**config.mk**
```make
export PLATFORM = ihp-sg13g2
export DESIGN_NAME = hex_sb_ctrl
export DESIGN_NICKNAME = d
export VERILOG_FILES = /design/src/rtl/hex_sb_ctrl_pkg.sv /design/src/rtl/hex_sb_ctrl_dec.sv /design/src/rtl/hex_sb_ctrl.sv
export SDC_FILE = /design/constraint.sdc
export NUM_CORES = 1
export LEC_CHECK = 0
export BUFFER_PORTS_ARGS = -buffer_cell sg13g2_buf_4
export CAP_MARGIN = 20
export CORE_MARGIN = 22
export CORE_UTILIZATION = 59
export DETAILED_ROUTE_END_ITERATION = 10
export GPL_ROUTABILITY_DRIVEN = 1
export GPL_TIMING_DRIVEN = 0
export PLACE_DENSITY = 0.88
export SYNTH_ARGS = -nofsm -noshare
export SYNTH_HDL_FRONTEND = slang
export SYNTH_SLANG_ARGS = --single-unit
```
**constraint.sdc**
```tcl
create_clock -name clk_i -period 3.8 [get_ports clk_i]
set_input_delay 0.76 -clock clk_i [delete_from_list [all_inputs] [get_ports clk_i]]
set_output_delay 0.76 -clock clk_i [all_outputs]
set_load 0.01 [all_outputs]
```
**src/rtl/hex_sb_ctrl_pkg.sv**
```systemverilog
// Shared register map and display constants for the multiplexed hex display peripheral.
package hex_sb_ctrl_pkg;

    localparam int          NUM_DIGITS = 8;
    localparam logic [31:0] DIGIT_BASE = 32'h0000_0000;
    localparam logic [31:0] MASK_ADDR  = 32'h0000_0020;
    localparam logic [31:0] RST_ADDR   = 32'h0000_0024;
    localparam logic [6:0]  SEG_BLANK  = 7'h7F;
    localparam logic [7:0]  MASK_RESET = 8'hFF;

    // DIGIT0..DIGIT7 occupy word-aligned offsets 0x00..0x1C.
    function automatic logic is_digit_addr(input logic [31:0] addr);
        return (addr & ~32'h0000_001C) == DIGIT_BASE;
    endfunction

endpackage

```
**src/rtl/hex_sb_ctrl_dec.sv**
```systemverilog
// Hex value to active-low seven-segment pattern, bit order {g,f,e,d,c,b,a}.
module hex_digit_dec (
    input  logic [3:0] val_i,
    output logic [6:0] seg_o
);

    always_comb begin
        seg_o = 7'h7F;
        unique case (val_i)
            4'h0: seg_o = 7'h40;
            4'h1: seg_o = 7'h79;
            4'h2: seg_o = 7'h24;
            4'h3: seg_o = 7'h30;
            4'h4: seg_o = 7'h19;
            4'h5: seg_o = 7'h12;
            4'h6: seg_o = 7'h02;
            4'h7: seg_o = 7'h78;
            4'h8: seg_o = 7'h00;
            4'h9: seg_o = 7'h10;
            4'hA: seg_o = 7'h08;
            4'hB: seg_o = 7'h03;
            4'hC: seg_o = 7'h46;
            4'hD: seg_o = 7'h21;
            4'hE: seg_o = 7'h06;
            4'hF: seg_o = 7'h0E;
            default: seg_o = 7'h7F;
        endcase
    end

endmodule

```
**src/rtl/hex_sb_ctrl.sv**
```systemverilog
// System-bus peripheral holding eight hex digits and an enable mask, and
// time-multiplexing them onto a common-segment seven-segment display.
module hex_sb_ctrl
    import hex_sb_ctrl_pkg::*;
#(
    parameter int SCAN_DIV = 1000
) (
    input  logic        clk_i,
    input  logic        rst_i,
    input  logic [31:0] addr_i,
    input  logic        req_i,
    input  logic        WE_i,
    input  logic [31:0] WD_i,
    output logic [31:0] RD_o,
    output logic [6:0]  hex_led_o,
    output logic [7:0]  hex_sel_o
);

    localparam int              CNT_W    = (SCAN_DIV > 1) ? $clog2(SCAN_DIV) : 1;
    localparam logic [CNT_W-1:0] CNT_LAST = CNT_W'(SCAN_DIV - 1);

    logic [3:0]       digit_q [NUM_DIGITS];
    logic [3:0]       digit_d [NUM_DIGITS];
    logic [7:0]       mask_q, mask_d;
    logic [31:0]      rd_q, rd_d;
    logic [CNT_W-1:0] cnt_q, cnt_d;
    logic [2:0]       idx_q, idx_d;
    logic [7:0]       sel_q, sel_d;
    logic [6:0]       led_q, led_d;
    logic [3:0]       cur_digit;
    logic [6:0]       cur_seg;
    logic             wr_en, rd_en;
    logic             unused_wd;

    assign unused_wd = ^WD_i[31:8];
    assign wr_en     = req_i && WE_i;
    assign rd_en     = req_i && !WE_i;

    always_comb begin
        digit_d = digit_q;
        mask_d  = mask_q;
        if (wr_en) begin
            if (is_digit_addr(addr_i)) begin
                digit_d[addr_i[4:2]] = WD_i[3:0];
            end else if (addr_i == MASK_ADDR) begin
                mask_d = WD_i[7:0];
            end else if (addr_i == RST_ADDR && WD_i[0]) begin
                for (int i = 0; i < NUM_DIGITS; i++) begin
                    digit_d[i] = 4'h0;
                end
                mask_d = MASK_RESET;
            end
        end
    end

    always_comb begin
        rd_d = rd_q;
        if (rd_en) begin
            if (is_digit_addr(addr_i)) begin
                rd_d = {28'h0, digit_q[addr_i[4:2]]};
            end else if (addr_i == MASK_ADDR) begin
                rd_d = {24'h0, mask_q};
            end else begin
                rd_d = 32'h0;
            end
        end
    end

    // Scan divider: each index is held for SCAN_DIV cycles, outputs lag the index by one flop.
    assign cur_digit = digit_q[idx_q];

    hex_digit_dec u_dec (
        .val_i (cur_digit),
        .seg_o (cur_seg)
    );

    always_comb begin
        if (cnt_q == CNT_LAST) begin
            cnt_d = '0;
            idx_d = idx_q + 3'd1;
        end else begin
            cnt_d = cnt_q + 1'b1;
            idx_d = idx_q;
        end
        sel_d = ~((8'h01 << idx_q) & mask_q);
        led_d = mask_q[idx_q] ? cur_seg : SEG_BLANK;
    end

    always_ff @(posedge clk_i or posedge rst_i) begin
        if (rst_i) begin
            for (int i = 0; i < NUM_DIGITS; i++) begin
                digit_q[i] <= 4'h0;
            end
            mask_q <= MASK_RESET;
            rd_q   <= 32'h0;
            cnt_q  <= '0;
            idx_q  <= 3'd0;
            sel_q  <= 8'hFF;
            led_q  <= SEG_BLANK;
        end else begin
            digit_q <= digit_d;
            mask_q  <= mask_d;
            rd_q    <= rd_d;
            cnt_q   <= cnt_d;
            idx_q   <= idx_d;
            sel_q   <= sel_d;
            led_q   <= led_d;
        end
    end

    assign RD_o      = rd_q;
    assign hex_sel_o = sel_q;
    assign hex_led_o = led_q;

endmodule

```
* Yosys cells after proc, flatten, opt, wreduce, memory -nomap -nowiden
Memory sizes are Yosys's and may differ from the RTL's. Cells that the tools add are included.
Storage, ports and cells: output and inout port bits 47, word-level logic and storage cells 61, memories 1, ROM bits 112, bits of input ports 68, register bits 100
Cells by class: shift-type cells 1, order comparisons 4, bitwise operators 5, add/subtract/negate cells 2, reductions and logical operators 10, eq/ne operators 4, muxes and demuxes 20
Memory list:
- (no name shown) | words 16, width 7, rd ports 1, clocked after Yosys merged registers in 0, wr ports 0, RTL line hex_sb_ctrl_dec.sv:9 | unique case (val_i)
Operators by type and width (number):
- $mux 32 | 3
- $eq 32x6->1 const B | 2
- $bwmux 32 | 1
- $logic_not 32->1 | 1
- $mux 8 | 4
- $bmux 4 s3 | 2
- $mux 4 | 5
- $demux 4 s3 | 1
- $add 10x1->10 const B | 1
- $eq 10x10->1 const B | 1
- $mux 10 | 1
- $and 8x8->8 | 1
- $ge 4x4->1 const B | 2
- $not 3->4 | 2
- $not 8->8 | 1
- $shl 1x3->8 const A | 1
- $mux 7 | 1
- $reduce_and 3->1 | 2
- $logic_and 1x1->1 | 4
- $lt 3x4->1 const B | 1
- $lt 4x1->1 const B | 1
- $reduce_bool 2->1 | 2
- $add 3x1->3 const B | 1
- $bmux 1 s3 | 1
- other kinds (4) | 4

* Logic depth before layout (Yosys ltp)
word-level depth 7, mapped depth 9, mapped depth without buffers 6

* By module
Synthesis repeated with hierarchy kept, for this count alone.
Second synthesis, totals: cells, all modules 432, area, all modules 7638.2 um2
Modules (own cells, without submodules):
- hex_sb_ctrl | cells each 393, sequential area each 3723.1 um2, area each 7195.6 um2, times used 1
- hex_digit_dec | cells each 39, sequential area each 0.0 um2, area each 442.6 um2, times used 1

* Worst setup path before layout
Ideal clock, no wire load.
path kind input to register, start point in addr_i[27], end point reg mask_q[5], setup slack 1929 ps, required time 3680 ps, arrival 1751 ps, buffers on the path 3, cell stages on the path 9, library setup time 120 ps, path through nor4_2 -> and4_1 -> buf_8 -> and4_1 -> buf_8 -> and4_1 -> buf_8 -> nand2b_1 -> o21ai_1
On the way: cells in the longest elaborated chain, start to end 4, elaborated cells between the ends (all ways) 8, those cells by class eq/ne (2); mux (1); bitwise (1); reduce/logical (4)
RTL lines:
- start, declared | RTL line hex_sb_ctrl.sv:10 | input logic [31:0] addr_i,
- $eq 32x6->1 | RTL line hex_sb_ctrl.sv:47 | end else if (addr_i == RST_ADDR && WD_i[0]) begin
- $logic_and 1x1->1 | RTL line hex_sb_ctrl.sv:47
- $reduce_bool 2->1 (no source line)
- $reduce_and 3->1 (no source line)
- end signal, assigned | RTL line hex_sb_ctrl.sv:102 | mask_q <= mask_d;
- end, declared | RTL line hex_sb_ctrl.sv:24 | logic [7:0] mask_q, mask_d;
Parallel ways exist; a longest one is shown, timed or not. A chain may end at the register's enable or synchronous reset.

* Worst setup path in the final report
start point in addr_i[27], end point reg mask_q[6]
Same word-level chain as after synthesis.

==> metrics.yaml <==
clocking:
  numCtsBuffers: 17
  cts_tree: "built"
  clk_latency_ps: 340
  cts.reportedPaths.clkPinSlew_ps: 30
  htreeDepth: 4
  post-cts-setup-buffer-count: 0
  cts_buffer_depth: 2
  cts_root_buffer: "buf_4"
  cts_resized: 0
  cts.sinks: 76
  holdBufCountCts: 0
detailed_routing:
  wl_um: 16500
  metal2Wirelength_um: 8380
  drc: 0
  firstDrtPassIters: 4
  wl_per_cell_um: 28.3
  wl_metal3_um: 6820
  drt.antenna.violating_nets: 0
  drt_iter0_markers: 337
  via_count: 3690
  vias_per_cell: 6.34
  metal4_length_um: 1270
critical_path:
  required_ps: 4020
  crit_fanout: 8
  critPathTopFamily: "simple AND/OR/NAND/NOR gates"
  reg2reg_setup_slack_ps: 1940
  worstSetupEndpoint: "mask_q[6]"
  crit_path_cell_trace: "buf_4 > nor4_2 > and4_1 > buf_8 > buf_1 > and4_1 > buf_8 > buf_1 > and4_1 > buf_8 > nand2b_1 > o21ai_1"
  crit_slowest_cell: "and4_1"
  cp.depth: 12
  r2r_end: "hex_led_o[0]"
  r2r_cells: 11
  max_stage_delay_ps: 230
  crit_start: "addr_i[27]"
  crit_arrival_ps: 2350
  end_kind: "register"
  timing.rr.start: "idx_q[0]"
  path_class: "input pin to register"
  start_kind: "input pin"
  worstPathBufferInverterCount: 6
layout:
  nets: 648
  finalInstanceArea_um2: 9480
  drive_gt1_frac: 0.218
  insertedDiodeCount: 0
  synthToLayoutAreaGrowth_pct: 21.8
  fillers: 547
floorplan:
  core_um2: 13000
  tap_cells: 0
  core.rowCount: 30
  fp.dieW_um: 159
  die-area_um2: 25200
  initial_utilization: 0.598
  io_pins: 115
  die_y_um: 159
timing:
  worstMarginPinSlew_ps: 348
  finalMaxSlewViolations: 0
  finClkSkew_ps: 5.34
  slew-limit-headroom: 0.861
  min_period_ps: 2130
  rsz0062_at_grt: "false"
  report.final.setup_viol: 0
  drv_fanout: 1
  hold_viol_final: 0
  timing.fmax_ghz: 0.470
  fin_crit_sh: 0.560
  fin_setup_tns_ps: 0
grt:
  grt_max_degree: 17
  first_global_vias: 3597
  grt_overflow: 0
  antenna_found_initial: 0
  grt_usage: 0.0893
  grt_pass1_wl_um: 25200
place:
  gp_congestion: 0.582
  io_buffers: 63
  placed_cell_area_um2: 9060
  hpwl_um: 13300
synth:
  synth-seq-cells: 76
  synth_cells: 447
  synth_flop_cell: "dfrbpq_1"
  ys_types: 39
  syn_area_um2: 7780
  synth_top_area_cell: "dfrbpq_1"
  syn_area_per_cell_um2: 17.4
  yosys-top-cells-area: "dfrbpq_1, o21ai_1, mux4_1, nand2_1, mux2_1"
  yosysMostFrequentCell: "dfrbpq_1"
  ys_seq_area_frac: 0.479
  synth_warnings: 1
  synthTopCellsByCount: "dfrbpq_1, o21ai_1, nand2_1"
  synth_top_cell_area_share: 0.479
job:
  max-cap-violations: 0
worst_hold_path:
  hp-class: "register to register"
outcome:
  violations: "fanout limit"
  outcome: "finished with violations"
pwr:
  p_per_area_nw_per_um2: 177
  irDropWorstVdd_v: 0.00610
  leakagePower_uw: 0.296
-- power breakdown --
group          switching (uW)  total, uW  internal [uW]
combinational            41.4       83.2           41.7
sequential         0.00000133       1070           1070
clock                     204        525            320
total                     245       1670           1430
-- worst register-to-register path, stage delays in order (launching register included) --
cell and delay, ps:
dfrbpq_1 250, buf_8 110, buf_1 170, buf_2 140, buf_1 190, mux4_1 150, buf_4 100, buf_1 160
nor2b_2 170, nor2_1 40, mux2_1 120, a221oi_1 130
-- worst min-delay path by stage --
| stage | endpoint | cells after the start | slack [ps] | from |
|---|---|---|---|---|
| global placement | hex_sel_o[0] | 1 | 260 | mask_q[0] |
| finish | hex_sel_o[0] | 1 | 270 | mask_q[0] |
| floorplan | hex_sel_o[0] | 1 | 250 | mask_q[0] |
| CTS | hex_sel_o[2] | 1 | 270 | mask_q[2] |
| detailed placement | hex_sel_o[0] | 1 | 260 | mask_q[0] |
| global route | hex_sel_o[0] | 1 | 280 | mask_q[0] |
-- state kept, by name, summed over array words and instances (netlist names) --
name / count
RD_o: 8
cnt_q: 10
digit_q: 32
hex_led_o: 7
hex_sel_o: 8
idx_q: 3
mask_q: 8
-- metal layers --
metal,GRT usage,part of all wire,up-vias
Metal1,-,-,1846
Metal4,0.00591,0.077,4
Metal3,0.129,0.41,178
Metal5,0,0.00067,-
Metal2,0.236,0.51,1662
-- kinds of logic (layout without fill, tap and decap cells) --
group / count (synthesis) / in the layout / share of synthesized area
AND/OR/NAND/NOR: 167 / 167 / 0.203
multiplexers: 30 / 30 / 0.0982
XOR/XNOR: 11 / 11 / 0.0205
other: 1 / 24 / 0.000933
buffers and inverters: 85 / 197 / 0.101
flip-flops: 76 / 76 / 0.479
AO/OA/AOI/OAI: 77 / 77 / 0.0975
-- cell usage in the layout (no fill, tap or decap), drive strengths merged, types with 4 or more instances in the layout --
cell,instances
a21o,4
a21oi,6
a221oi,6
a22oi,4
and4,4
buf,163
dfrbpq,76
inv,34
mux2,19
mux4,11
nand2,57
nand2b,16
nand3,19
nand4,13
nor2,17
nor2b,5
nor3,16
nor4,11
o21ai,57
tielo,24
xnor2,7
xor2,4
-- area by class of cell --
type	count	area (um2)	share of cell area
sequential	76	3720	0.393
tie	24	174	0.0184
inverter	30	167	0.0176
buffer	55	621	0.0655
multi-input combinational	285	3260	0.344
clock inverter	4	21.8	0.00230
timing repair buffer	91	1120	0.118
clock buffer	17	392	0.0413
-- per-stage QoR --
stage | setup WS (ps) | std cells | util | power, uW | hold slack (ps)
after floorplan | 1510 | 470 | - | 1120 | 246
after global placement | 1080 | 533 | 0.681 | 1150 | 263
after detailed placement | 1350 | 561 | 0.697 | 1160 | 265
after CTS | 1710 | 582 | 0.729 | 1680 | 275
after global routing | 1640 | 582 | 0.729 | 1720 | 285
final | 1670 | 582 | 0.729 | 1670 | 273
No activity file was read; power rests on OpenSTA's default activity.
